`config.mk`:
```
export PLATFORM = ihp-sg13g2
export DESIGN_NAME = adsr_voice_seq
export DESIGN_NICKNAME = d
export VERILOG_FILES = /design/src/rtl/adsr_voice_seq.sv
export SDC_FILE = /design/constraint.sdc
export NUM_CORES = 1
export LEC_CHECK = 0
export BUFFER_PORTS_ARGS = -buffer_cell sg13g2_buf_2
export CAP_MARGIN = 20
export CORE_ASPECT_RATIO = 1.1
export CORE_MARGIN = 30
export CORE_UTILIZATION = 58
export CTS_BUF_LIST = sg13g2_buf_4
export DETAILED_ROUTE_END_ITERATION = 7
export PLACE_DENSITY = 0.82
export SLEW_MARGIN = 0
export SYNTH_ARGS = -nofsm -noshare
export SYNTH_HDL_FRONTEND = slang
export SYNTH_SLANG_ARGS = --single-unit
```
`constraint.sdc`:
```
create_clock -name clk -period 1.49 [get_ports clk]
set_input_delay 0 -clock clk [delete_from_list [all_inputs] [get_ports clk]]
set_output_delay 0 -clock clk [all_outputs]
set_load 0.02 [all_outputs]
```
`src/rtl/adsr_voice_seq.sv`:
```
// adsr_voice_seq: per-voice ADSR state store with a round-robin scan.
// Each accepted tick walks every voice once. The voice's stored state is
// presented to an external update stage, and the result is written back.
// The written-back volume is also reported on the vol_* strobe.
// Optional feature: define ADSR_SEQ_OVERRUN_EN to add overrun_cnt, which
// counts ticks that arrive while a scan is still running.

// One voice slot: state, volume and the two pending-event flags.
module adsr_voice_cell (
    input  logic        clk,
    input  logic        rst_n,
    input  logic        wb_en,
    input  logic [2:0]  new_state,
    input  logic [17:0] new_volume,
    input  logic        ev_en,
    input  logic        ev_on,
    output logic [2:0]  state,
    output logic [17:0] volume,
    output logic        pend_press,
    output logic        pend_rel
);
    // Writeback clears the flags first, and a same-cycle event then overrides
    // them. This keeps an event that lands during this voice's writeback.
    always_ff @(posedge clk) begin
        if (!rst_n) begin
            state      <= 3'd0;
            volume     <= 18'd0;
            pend_press <= 1'b0;
            pend_rel   <= 1'b0;
        end else begin
            if (wb_en) begin
                state      <= new_state;
                volume     <= new_volume;
                pend_press <= 1'b0;
                pend_rel   <= 1'b0;
            end
            if (ev_en) begin
                pend_press <= ev_on;
                pend_rel   <= ~ev_on;
            end
        end
    end
endmodule

module adsr_voice_seq #(
    parameter int NUM_VOICES = 16,
    parameter int VW         = $clog2(NUM_VOICES)
) (
    input  logic          clk,
    input  logic          rst_n,
    input  logic          tick,
    input  logic          ev_valid,
    output logic          ev_ready,
    input  logic [VW-1:0] ev_voice,
    input  logic          ev_on,
    output logic [2:0]    adsr_state,
    output logic [17:0]   adsr_volume,
    output logic          adsr_pressed,
    output logic          adsr_released,
    input  logic [2:0]    adsr_new_state,
    input  logic [17:0]   adsr_new_volume,
    output logic          busy,
    output logic          vol_valid,
    output logic [VW-1:0] vol_voice,
`ifdef ADSR_SEQ_OVERRUN_EN
    output logic [7:0]    overrun_cnt,
`endif
    output logic [17:0]   vol_value
);
    localparam logic [5:0] LAST = 6'(NUM_VOICES - 1);

    typedef enum logic {IDLE, SCAN} scan_t;

    scan_t      state_q, state_d;
    logic [5:0] idx_q, idx_d;
    logic       scan;
    logic       rdy_q;
    logic       ev_acc;
    logic [VW-1:0] sel;

    logic [NUM_VOICES-1:0][2:0]  v_state;
    logic [NUM_VOICES-1:0][17:0] v_vol;
    logic [NUM_VOICES-1:0]       v_press;
    logic [NUM_VOICES-1:0]       v_rel;

    assign scan     = (state_q == SCAN);
    assign busy     = scan;
    // Ready stays low through reset and for one cycle after it.
    assign ev_ready = rst_n & rdy_q;
    assign ev_acc   = ev_valid & ev_ready;

    // In IDLE the read port parks on voice 0.
    assign sel           = scan ? idx_q[VW-1:0] : '0;
    assign adsr_state    = v_state[sel];
    assign adsr_volume   = v_vol[sel];
    assign adsr_pressed  = v_press[sel];
    assign adsr_released = v_rel[sel];

    genvar g;
    generate
        for (g = 0; g < NUM_VOICES; g++) begin : g_voice
            adsr_voice_cell u_cell (
                .clk        (clk),
                .rst_n      (rst_n),
                .wb_en      (scan && (idx_q == 6'(g))),
                .new_state  (adsr_new_state),
                .new_volume (adsr_new_volume),
                .ev_en      (ev_acc && (ev_voice == VW'(g))),
                .ev_on      (ev_on),
                .state      (v_state[g]),
                .volume     (v_vol[g]),
                .pend_press (v_press[g]),
                .pend_rel   (v_rel[g])
            );
        end
    endgenerate

    // Scan FSM state and index register.
    always_ff @(posedge clk) begin
        if (!rst_n) begin
            state_q <= IDLE;
            idx_q   <= 6'd0;
        end else begin
            state_q <= state_d;
            idx_q   <= idx_d;
        end
    end

    // Next state: a tick starts a scan only from IDLE; the scan ends after the last voice.
    always_comb begin
        state_d = state_q;
        idx_d   = idx_q;
        case (state_q)
            IDLE: begin
                if (tick) begin
                    state_d = SCAN;
                    idx_d   = 6'd0;
                end
            end
            SCAN: begin
                if (idx_q == LAST) begin
                    state_d = IDLE;
                    idx_d   = 6'd0;
                end else begin
                    idx_d = idx_q + 6'd1;
                end
            end
            default: begin
                state_d = IDLE;
                idx_d   = 6'd0;
            end
        endcase
    end

    // Ready goes high one cycle after reset is released.
    always_ff @(posedge clk) begin
        if (!rst_n) rdy_q <= 1'b0;
        else        rdy_q <= 1'b1;
    end

    // Report each writeback one cycle later.
    always_ff @(posedge clk) begin
        if (!rst_n) begin
            vol_valid <= 1'b0;
            vol_voice <= '0;
            vol_value <= 18'd0;
        end else begin
            vol_valid <= scan;
            if (scan) begin
                vol_voice <= idx_q[VW-1:0];
                vol_value <= adsr_new_volume;
            end
        end
    end

`ifdef ADSR_SEQ_OVERRUN_EN
    // Count ticks dropped because a scan was running; saturates at 255.
    always_ff @(posedge clk) begin
        if (!rst_n)                              overrun_cnt <= 8'd0;
        else if (tick && scan && overrun_cnt != 8'hff) overrun_cnt <= overrun_cnt + 8'd1;
    end
`endif

endmodule
```
# [Word level (Yosys, flattened, before mapping)]
# Cells that the tools add are included.
[op_classes] bitwise_logic=4 order_cmp=1 n_eq_ne=31 addsub=1 mux=64 reduce_logical=50
[op_table] op="$bmux W18 S4" count=1
[op_table] op="$mux W1" count=53
[op_table] op="$eq A6 B4 Y1 const B" count=8
[op_table] op="$eq A4 B4 Y1 const B" count=8
[op_table] op="$logic_and A1 B1 Y1" count=32
[op_table] op="$reduce_bool A2 Y1" count=16
[op_table] op="$eq A6 B3 Y1 const B" count=4
[op_table] op="$mux W18" count=1
[op_table] op="$eq A4 B3 Y1 const B" count=4
[op_table] op="$bmux W3 S4" count=1
[op_table] op="$eq A6 B2 Y1 const B" count=2
[op_table] op="$mux W6" count=2
[op_table] op="$pmux W6 S2" count=1
[op_table] op="$bmux W1 S4" count=2
[op_table] op="$eq A4 B2 Y1 const B" count=2
[op_table] op="$add A6 B1 Y6 const B" count=1
[op_table] op="$eq A6 B1 Y1 const B" count=1
[op_table] op="$logic_not A6 Y1" count=1
[op_table] op="$lt A4 B5 Y1 const B" count=1
[op_table] op="$eq A4 B1 Y1 const B" count=1
[op_table] op="$logic_not A4 Y1" count=1
[op_table] op="$mux W4" count=1
[op_table] op="$mux W3" count=1
[op_table] op="$and A1 B1 Y1" count=2
[op_table] op="3 further kinds" count=4
[word_totals] wordCells=221 out_inout_bits=48 inputBits=30 ff_bits=399

# [Longest topological paths before layout]
# Gate-level depths: netlist of run 1.
[depth] ltp_word=4 depth_mapped=9 mapped_depth_nobuf=5

# [Hierarchy]
# From an unflattened synthesis of run 1, not the netlist that was laid out.
[hier_totals] hier_cells=2091 hier_area_um2=40594.4
[by_module_without_submodules] mod="adsr_voice_cell" instances=16 cells_each=79 seq_area_each_um2=1126.7 area_per_inst_um2=1939.6
[by_module_without_submodules] mod="adsr_voice_seq" instances=1 cells_each=827 seq_area_each_um2=1518.7 area_per_inst_um2=9560.9

# [Worst setup path after synthesis of run 1]
# OpenSTA, ideal clock, no wires.
[synth_path] path_kind="flip-flop to flip-flop" from="reg state_q (netlist: busy)" to="reg g_voice[5].u_cell.state[0]" required_time_ns=1.373 path_stages_with_launch=9 t_arrival_ns=1.075 slack_ns=0.298 period_less_slack_ns=1.192 n_path_buf=4 cell_sequence="dfrbpq_1 -> buf_8 -> nor2b_1 -> buf_4 -> nand4_1 -> buf_2 -> buf_4 -> mux2_1 -> and2_1"
[synth_via] elab_chain_len=1
[synth_rtl] item="from (decl)" line="74" source="scan_t state_q, state_d;"
[synth_rtl] item="from (signal assigned)" line="124" source="state_q <= state_d;"
[synth_rtl] item="$logic_and A1 B1 Y1" line="105" source=".wb_en (scan && (idx_q == 6'(g))),"
[synth_rtl] item="to (signal assigned)" line="32" source="state <= new_state;"
[synth_rtl] item="to (decl)" line="17" source="output logic [2:0] state,"
# Every way passes these cells.
# A chain may end at the register's enable or synchronous reset.

# [Final worst setup path of run 1]
[layout_path] from="reg state_q (netlist: busy)" to="out adsr_volume[17]"
[layout_via] elab_chain_len=3
[layout_rtl] item="$mux W4" line="93" source="assign sel = scan ? idx_q[VW-1:0] : '0;"
[layout_rtl] item="$bmux W18 S4" line="95" source="assign adsr_volume = v_vol[sel];"
[layout_rtl] item="$mux W18 (not written as such)" line="95"
[layout_rtl] item="to (decl)" line="57" source="output logic [17:0] adsr_volume,"
# Every way passes these cells. The select of a mux whose other input is x is not followed.

==> results.toml, run 1 <==
[global_routing]
grt_pass1_wl_mm = 121
grt_pass1_vias = 16800
gr-total-overflow = 0
antenna_found_initial = 0
grt_usage_pct = 9.98
grt_start_max_net_pins = 17

[worst_setup_path]
crit_arrival_ns = 1.79
r2r_cells = 8
r2r_start = "idx_q[2]$_SDFFE_PN0P_"
reg2reg_slack_ns = -0.02
end_kind = "output pin"
worst-path-max-fanout = 7
crit_required_ns = 1.49
worst_setup_path_start_kind = "flip-flop"
worst-setup-path-type = "flip-flop to output pin"
reg2reg_to = "g_voice[5].u_cell.volume[10]$_SDFFE_PN0P_"

[synthesis]
yosysUniqueCellTypes = 31
ys_seq_area_share_pct = 50.0
synth_top_area_share_pct = 50.0
syn_inst = 1984
synth-seq-cells = 399
synth_area_mm2 = 0.0391
synth.area.top_cells = "dfrbpq_1 50%, mux2_1 20%, and2_1 8.6%"
yosysWarnings = 1
synth_top_area_cell = "dfrbpq_1"
syn_avg_cell_area_um2 = 19.7

[hold_path]
holdPathStages = 4
min_to = "vol_value[11]$_SDFFE_PN0P_"
hp-start = "adsr_new_volume[11]"
hold_path_class = "input port to flip-flop"

[die]
pin_count = 78
die-area_mm2 = 0.102
initial_utilization_pct = 58.9
rows = 71
nWellTaps = 0
die_x_um = 308
chipHeight_um = 332
core_mm2 = 0.0663

[final_layout]
n_antenna_cell = 0
layout_common_cells = "426 x mux2_1, 399 x tiehi, 395 x dfrbpq_1"
areaGrowthSynthToFinish_pct = 18.4
layout.nets = 2707
layout.cells.non_filler = 2719
drive_above_1_share_pct = 14.4
fillCellCount = 2867
final_common_cell = "mux2_1"
fin_area_mm2 = 0.0463

[sta]
slew_violations = 0
worst_pin_slew_ns = 0.309
maxSlewHeadroom_pct = 87.7
min_period_over_period_pct = 120
finalClockSkew_ns = 0.0249
rsz0062_at_grt = "true"
hold_viol = 0
drv_fanout = 1
setup_viol = 32
timing.fmax_mhz = 558
period_needed_ns = 1.79
fin_ws_ns = -0.303

[flow_run]
max-cap-violations = 0

[drt]
vias = 16300
drtIter0Drc = 960
detail_route.wl_per_cell_um = 29.7
ant_nets = 0
drc = 0
wl_metal3_mm = 33.3
wirelength_metal2_mm = 43.3
dr.pass1.iters = 4
routed_wl_mm = 80.6
wl_metal4_mm = 4.01
vias_per_cell = 6.00

[power_and_ir_drop]
power.density_mw_per_mm2 = 455
vdd_drop_max_uv = 9440
p_leak_nw = 1570

[clocking]
cts_buffer_depth = 3
clkTransAtPathRegs_ns = 0.05
cts-buffers-inserted = 85
root_buffer = "buf_4"
clk_latency_ns = 0.46
ctsHtreeMaxLevel = 4
cts_tree = "done"
cts.sinks = 399

[status]
status = "finished, violations left"
violations = "fanout limit, setup timing"

[placement]
place_area_mm2 = 0.0428
port_buffers = 77
place.gp.congestion = 0.489
hpwl_mm = 58.8
dp.cells = 2523
## Yosys cell counts
| master | instances |
|---|---|
| nand2b_1 | 37 |
| nor2b_2 | 1 |
| a221oi_1 | 49 |
| and3_1 | 18 |
| nor2b_1 | 9 |
| nor2_2 | 6 |
| buf_4 | 58 |
| o21ai_1 | 100 |
| inv_1 | 11 |
| mux2_1 | 426 |
| mux4_1 | 19 |
| a21oi_1 | 80 |
| a22oi_1 | 9 |
| or2_1 | 4 |
| buf_1 | 103 |
| nor3_2 | 3 |
| tiehi | 1 |
| or3_1 | 2 |
| buf_2 | 56 |
| buf_8 | 20 |
| nor3_1 | 8 |
| nor2_1 | 48 |
| and2_1 | 372 |
| nand3b_1 | 39 |
| dfrbpq_1 | 399 |
| nand4_1 | 10 |
| nand2_1 | 62 |
| nand3_1 | 29 |
| nor4_2 | 1 |
| xnor2_1 | 3 |
| inv_2 | 1 |
## area by class of cell
cell class | instances | area (µm²) | area share, %
clock inverter | 32 | 187 | 0.404
timing repair buffer | 445 | 5150 | 11.1
multi-input combinational | 1335 | 17000 | 36.7
clock buffer | 97 | 1410 | 3.04
inverter | 12 | 78.0 | 0.169
tie | 399 | 2900 | 6.26
sequential | 399 | 19600 | 42.3
## stage by stage
step           utilization, %  setup slack [ns]  TNS, ns  hold WS [ns]  total power [mW]
2_1_floorplan               -             0.298        0        0.0322              15.6
3_3_place_gp             64.5            0.0364        0         0.214              15.9
4_1_cts                  68.6            -0.248    -4.97         0.123              20.9
5_1_grt                  69.7            -0.425    -9.07         0.115              21.6
3_5_place_dp             64.5           -0.0784   -0.549         0.221              15.9
6_report                 69.7            -0.303    -4.97         0.145              21.0
## where the power goes
part	total, mW	internal (mW)	switching, mW
logic	1.30	0.510	0.786
clock network	5.14	2.46	2.69
registers	14.6	14.6	0.0416
## routing by layer
layer	part of all wire [%]	global-route usage, %	vias up
Metal5	0.032	0	-
Metal4	5.0	0.404	5
Metal3	41	15.2	577
Metal2	54	25.3	7575
Metal1	-	-	8161
## logic make-up (layout without fill, tap and decap cells)
kind of cell / count (synthesis) / count (layout) / share of synthesized area (%)
buffers and inverters: 249 / 586 / 6.74
AOI/OAI and AO/OA: 238 / 238 / 6.25
xor gates and xnor gates: 3 / 3 / 0.111
muxes: 445 / 445 / 21.6
and+or+nand+nor: 649 / 649 / 15.3
other: 1 / 399 / 0.0186
DFF: 399 / 399 / 50.0
## repair_timing
action                                  4_1_cts  5_1_grt
cloned                                        0        0
endpoints found under the setup margin       42      241
hold buffers                                 32        0
setup buffers                                15       21
pin swaps                                    10       28
endpoints found under the hold margin       239        0
gates resized for setup                     108       77
## worst max-delay path by stage
stage | start | endpoint | slack, ns | depth (start not counted)
final | busy$_SDFF_PN0_ | adsr_volume[17] | -0.30 | 10
after global routing | busy$_SDFF_PN0_ | adsr_volume[17] | -0.43 | 10
after CTS | idx_q[2]$_SDFFE_PN0P_ | adsr_volume[11] | -0.25 | 9
after detailed placement | busy$_SDFF_PN0_ | g_voice[2].u_cell.state[1]$_SDFFE_PN0P_ | -0.08 | 6
after global placement | busy$_SDFF_PN0_ | g_voice[2].u_cell.volume[0]$_SDFFE_PN0P_ | 0.04 | 6
after floorplan | busy$_SDFF_PN0_ | g_voice[5].u_cell.state[0]$_SDFFE_PN0P_ | 0.30 | 8
## flip-flops by register name, summed over array words and instances (netlist names)
name and count:
vol_valid 1, vol_voice 4, g_voice.u_cell.pend_press 16, busy 1, g_voice.u_cell.volume 288, rdy_q 1
g_voice.u_cell.pend_rel 16, vol_value 18, idx_q 6, g_voice.u_cell.state 48
## worst max-delay path, stage by stage, from the launching register on
cell and delay [ns]:
dfrbpq_2 0.26, buf_8 0.11, nand2_2 0.09, buf_8 0.12, buf_16 0.08, buf_16 0.07, mux2_1 0.13, a221oi_1 0.15
nand3b_1 0.12, o21ai_1 0.07, buf_2 0.12
Power figures use the tool's default switching activity.
==> run 2, diff against run 1 <==
Settings changed: RECOVER_POWER from default to 50, SYNTH_HIERARCHICAL from default to 1.
==> run 2 against run 1 <==
Compared with the run above:
- the flow still finishes with violations (fanout limit, setup timing)
- sequential share of layout area is 0.58 points lower
- first-iteration DRC count rose by 19%
- synthesized area is 3.8% higher
- largest cell class unchanged
==> results.toml, run 2 <==
[placement]
dp_slack_ns = -0.110
port_buffers = 77
dp.cells = 2685
place.gp.congestion = 0.505
hpwl_mm = 59.9
place_area_mm2 = 0.0435

[drt]
routed_wl_mm = 80.2
detail_route.wl_per_cell_um = 27.7
wl_metal3_mm = 34.0
dr.pass1.iters = 5
vias_per_cell = 5.97
wirelength_metal2_mm = 42.1
vias = 17300
wl_metal4_mm = 3.97
drc = 0
ant_nets = 0
drtIter0Drc = 1140

[die]
pin_count = 78
die-area_mm2 = 0.105
initial_utilization_pct = 58.4
rows = 73
core_mm2 = 0.0695
die_x_um = 312
nWellTaps = 0
chipHeight_um = 337

[final_layout]
fillCellCount = 3137
final_common_cell = "tiehi"
top_register = "g_voice.u_cell/volume"
areaGrowthSynthToFinish_pct = 15.6
drive_above_1_share_pct = 14.2
fin_area_mm2 = 0.0469
n_antenna_cell = 0
ff_latch_area_mm2 = 0.0196
top_regs = "g_voice.u_cell/volume: 288 flops, g_voice.u_cell/state: 48 flops, vol_value: 18 flops"
largest_reg_flops = 288
multi_input_area_mm2 = 0.0172
fin_util_pct = 67.5
layout.nets = 2873
layout.cells.non_filler = 2893
layout_common_cells = "399 x tiehi, 395 x dfrbpq_1, 371 x and2_1"

[synthesis]
synth.area.top_cells = "dfrbpq_1 48%, mux2_1 15%, and2_1 8.3%"
synth_top_area_share_pct = 48.2
ys_seq_area_share_pct = 48.2
yosysUniqueCellTypes = 34
synth-seq-cells = 399
syn_avg_cell_area_um2 = 19.4
yosysWarnings = 19
syn_inst = 2091
synth_common_cells = "399 x dfrbpq_1, 373 x and2_1, 333 x mux2_1"
synth_top_area_cell = "dfrbpq_1"
synth_area_mm2 = 0.0406
synth.most_common_cell = "dfrbpq_1"
synth_ff_type = "dfrbpq_1"

[global_routing]
gr-total-overflow = 0
grt_pass1_vias = 17300
grt_pass1_wl_mm = 122
grt_start_max_net_pins = 17
antenna_found_initial = 0
grt_usage_pct = 9.69

[sta]
holdWs_ns = 0.108
worst_pin_slew_ns = 0.285
fin_ws_ns = -0.335
min_period_over_period_pct = 123
maxSlewHeadroom_pct = 88.7
setup_viol = 361
slew_violations = 0
drv_fanout = 1
rsz0062_at_grt = "true"
timing.fmax_mhz = 548
hold_viol = 0
setup_tns_ns = -40.81
period_needed_ns = 1.83
finalClockSkew_ns = 0.0362

[worst_setup_path]
crit_arrival_ns = 1.83
r2r_cells = 10
r2r_start = "busy$_SDFF_PN0_"
crit_required_ns = 1.49
worst-path-max-fanout = 7
worst-setup-path-type = "flip-flop to output pin"
worst_setup_path_start_kind = "flip-flop"
end_kind = "output pin"
crit_start = "idx_q[0]$_SDFFE_PN0P_"
crit_end = "adsr_volume[15]"
reg2reg_slack_ns = -0.20
reg2reg_to = "g_voice[9].u_cell/volume[3]$_SDFFE_PN0P_"

[clocking]
cts.sinks = 399
ctsHtreeMaxLevel = 4
cts_tree = "done"
clkTransAtPathRegs_ns = 0.05
clk_latency_ns = 0.48
cts-buffers-inserted = 85
root_buffer = "buf_4"
cts_buffer_depth = 3

[power_and_ir_drop]
power.density_mw_per_mm2 = 451
finalPower_mw = 21.2
vdd_drop_max_uv = 7230
p_leak_nw = 1730

[status]
violations = "fanout limit, setup timing"
status = "finished, violations left"

[flow_run]
max-cap-violations = 0

[hold_path]
hold_path_class = "input port to flip-flop"
run 2: cell types whose count changed after synthesis, moves of 22 or more:
cell	previous run	this run
mux2_1	426	333
buf_4	58	17
nand2b_1	37	114
o21ai_1	100	126
nand3b_1	39	17
mux2_2	0	48
nand2_1	62	92
buf_16	0	51
buf_1	103	33
a21oi_1	80	117
nor3_1	8	37
run 2: cell families after synthesis:
| kind of cell | Yosys count | synth area share, % |
|---|---|---|
| other | 17 | 0.304 |
| muxes | 382 | 17.3 |
| buffers and inverters | 208 | 9.62 |
| DFF | 399 | 48.2 |
| AOI/OAI and AO/OA | 314 | 7.74 |
| xor gates and xnor gates | 3 | 0.107 |
| and+or+nand+nor | 768 | 16.7 |
run 2: final cells by class:
cell class,count,share of cell area [%]
clock inverters,40,0.553
multi-input cells,1467,36.7
clock buffers,97,3.00
inverters,31,0.391
flip-flops and latches,399,41.7
repair buffers,460,11.6
tie cells,399,6.17
run 2: timing repair:
item / CTS / global route
endpoints found under the hold margin: 192 / 0
endpoints found under the setup margin: 35 / 207
resized for setup: 88 / 67
setup buffers: 18 / 26
pin swaps: 49 / 41
hold buffers: 33 / 0
run 2: routing by layer:
| layer | vias to the layer above | GRT usage [%] | share of wire, % |
|---|---|---|---|
| Metal1 | 8597 | - | - |
| Metal5 | - | 0 | 0.11 |
| Metal3 | 669 | 14.9 | 42 |
| Metal2 | 7988 | 24.8 | 52 |
| Metal4 | 12 | 0.188 | 5.0 |
run 2: how the worst min path moves through the flow:
stage	start	to	slack, ns	cells past startpoint
final	adsr_new_volume[16]	vol_value[16]$_SDFFE_PN0P_	0.11	4
after global routing	adsr_new_volume[16]	vol_value[16]$_SDFFE_PN0P_	0.06	4
after CTS	adsr_new_volume[16]	vol_value[16]$_SDFFE_PN0P_	0.08	4
after detailed placement	adsr_new_volume[16]	vol_value[16]$_SDFFE_PN0P_	0.21	3
after global placement	adsr_new_volume[16]	vol_value[16]$_SDFFE_PN0P_	0.20	3
after floorplan	rst_n	rdy_q$_DFF_P_	0.03	0
run 2: critical path, stage by stage (launching register included):
cell	delay, ns
dfrbpq_2	0.26
buf_4	0.15
nand3_1	0.12
buf_2	0.11
buf_8	0.08
a21oi_1	0.09
nor4_2	0.07
a221oi_1	0.21
buf_2	0.18
buf_8	0.09
run 2: power breakdown:
group / internal, mW / switching, mW
registers: 14.6 / 0.0409
logic: 0.511 / 0.806
clock network: 2.50 / 2.75
==> run 3, diff against run 2 <==
Settings changed: PLACE_DENSITY 0.82 to 0.78.
==> run 3 against run 2 <==
Compared with the run above:
- the run still ends with fanout limit, setup timing unresolved
- via count rose by 0.27%
- clock power fell by 1%
- fmax fell by 5.1%
- total power rose by 0.21%
- utilization rose by 2.0 points
- critical path depth rose by 2
- clock-buffer cell count did not move
- largest power group unchanged
==> results.toml, run 3 (synthesized netlist as in run 2, its figures left out) <==
[status]
status = "finished, violations left"
violations = "fanout limit, setup timing"

[placement]
hpwl_mm = 60.5
port_buffers = 77
place.gp.congestion = 0.502

[sta]
holdWs_ns = 0.165
slew_violations = 0
period_needed_ns = 1.92
fin_ws_ns = -0.433
rsz0062_at_grt = "true"
hold_viol = 0
drv_fanout = 1
worst_pin_slew_ns = 0.312
setup_viol = 62
min_period_over_period_pct = 129
maxSlewHeadroom_pct = 87.6
timing.fmax_mhz = 520
finalClockSkew_ns = 0.0172

[clocking]
ctsHtreeMaxLevel = 4
clkTransAtPathRegs_ns = 0.05
clk_latency_ns = 0.45
cts-buffers-inserted = 83
cts_buffer_depth = 3
cts_tree = "done"
root_buffer = "buf_4"
cts.sinks = 399

[power_and_ir_drop]
power_frac_seq_pct = 68.8
p_leak_nw = 1690
power.density_mw_per_mm2 = 439
power_frac_clock_pct = 24.5
p_switching_mw = 3.60
vdd_drop_max_uv = 7010
combPwrFrac_pct = 6.6
p_sw_share_pct = 17.0
p_int_mw = 17.6

[die]
pin_count = 78
die_x_um = 312
nWellTaps = 0
chipHeight_um = 337
initial_utilization_pct = 58.4
die-area_mm2 = 0.105
core_mm2 = 0.0695
rows = 73

[final_layout]
final_common_cell = "tiehi"
drive_above_1_share_pct = 16.3
areaGrowthSynthToFinish_pct = 19.0
fin_util_pct = 69.5
top_regs = "g_voice.u_cell/volume: 288 flops, g_voice.u_cell/state: 48 flops, vol_value: 18 flops"
largest_reg_flops = 288
layout_common_cells = "399 x tiehi, 395 x dfrbpq_1, 372 x and2_1"
top_register = "g_voice.u_cell/volume"
layout.nets = 2915
n_antenna_cell = 0

[worst_setup_path]
worst_setup_path_start_kind = "flip-flop"
r2r_cells = 11
r2r_start = "busy$_SDFF_PN0_"
end_kind = "output pin"
worst-setup-path-type = "flip-flop to output pin"
worst-path-max-fanout = 6
crit_arrival_ns = 1.92
crit_required_ns = 1.49
crit_start = "idx_q[2]$_SDFFE_PN0P_"

[flow_run]
max-cap-violations = 0

[global_routing]
gr-total-overflow = 0
grt_pass1_vias = 17600
grt_start_max_net_pins = 17
antenna_found_initial = 0
grt_pass1_wl_mm = 123
grt_usage_pct = 9.83

[hold_path]
hp-start = "adsr_new_volume[16]"
hold_path_class = "input port to flip-flop"
holdPathStages = 4

[drt]
drc = 0
routed_wl_mm = 82.6
ant_nets = 0
vias = 17300
drtIter0Drc = 1050
detail_route.wl_per_cell_um = 28.1
dr.pass1.iters = 4
vias_per_cell = 5.90
## run 3: layer usage
layer / global-route usage [%] / up-vias / wire length, µm
Metal5: 0 / - / 64
Metal4: 0.139 / 8 / 3620
Metal3: 15.7 / 619 / 36200
Metal2: 24.4 / 7997 / 42700
Metal1: - / 8688 / -
## run 3: through the flow
step / instances / cell area (µm²) / setup TNS [ns] / total power, mW / worst slack [ns]
finish: 2935 / 48300 / -7.19 / 21.2 / -0.433
floorplan: 2473 / 43400 / 0 / 15.5 / 0.0256
detailed placement: 2705 / 43800 / -1.68 / 15.9 / -0.0820
global placement: 2705 / 43800 / -0.141 / 15.9 / -0.0243
global route: 2935 / 48300 / -12.90 / 21.7 / -0.560
CTS: 2897 / 47300 / -6.02 / 21.1 / -0.340
## run 3: worst paths after layout
path,endpoint,slack (ns)
setup / recovery,adsr_volume[15],-0.43
hold / removal,vol_value[16]$_SDFFE_PN0P_,0.17
setup reg to reg,g_voice[5].u_cell/state[0]$_SDFFE_PN0P_,-0.05
hold reg to reg,vol_value[9]$_SDFFE_PN0P_,0.30
## run 3: power by group through the flow
| stage | sequential, mW | clock, mW | combinational (mW) |
|---|---|---|---|
| global route | 14.6 | 5.59 | 1.53 |
| floorplan | 14.8 | 0 | 0.722 |
| finish | 14.6 | 5.20 | 1.41 |
| detailed placement | 14.8 | 0 | 1.14 |
| CTS | 14.6 | 5.17 | 1.34 |
| global placement | 14.8 | 0 | 1.12 |
## run 3: timing repair
| action | 4_1_cts | 5_1_grt |
|---|---|---|
| resized for setup | 165 | 81 |
| pin swaps | 81 | 71 |
| hold endpoints to repair | 183 | 0 |
| cloned | 0 | 0 |
| setup buffers | 24 | 39 |
| endpoints found under the setup margin | 95 | 210 |
| hold buffers | 34 | 0 |
## run 3: worst max-delay path: stages, from the launching register on
cell and delay [ns]:
dfrbpq_2 0.24, buf_16 0.11, buf_16 0.08, buf_16 0.07, nand2_2 0.06, buf_1 0.09
o21ai_1 0.06, a221oi_1 0.25, nor4_2 0.10, a221oi_1 0.16, buf_2 0.16, buf_8 0.08
## run 3: cell type report
type | count | area, µm²
clock buffer | 97 | 1410
clock inverter | 38 | 229
fill | 3004 | 21200
inverter | 31 | 183
multi-input combinational | 1467 | 17300
sequential | 399 | 19600
tie | 399 | 2900
timing repair buffer | 504 | 6780
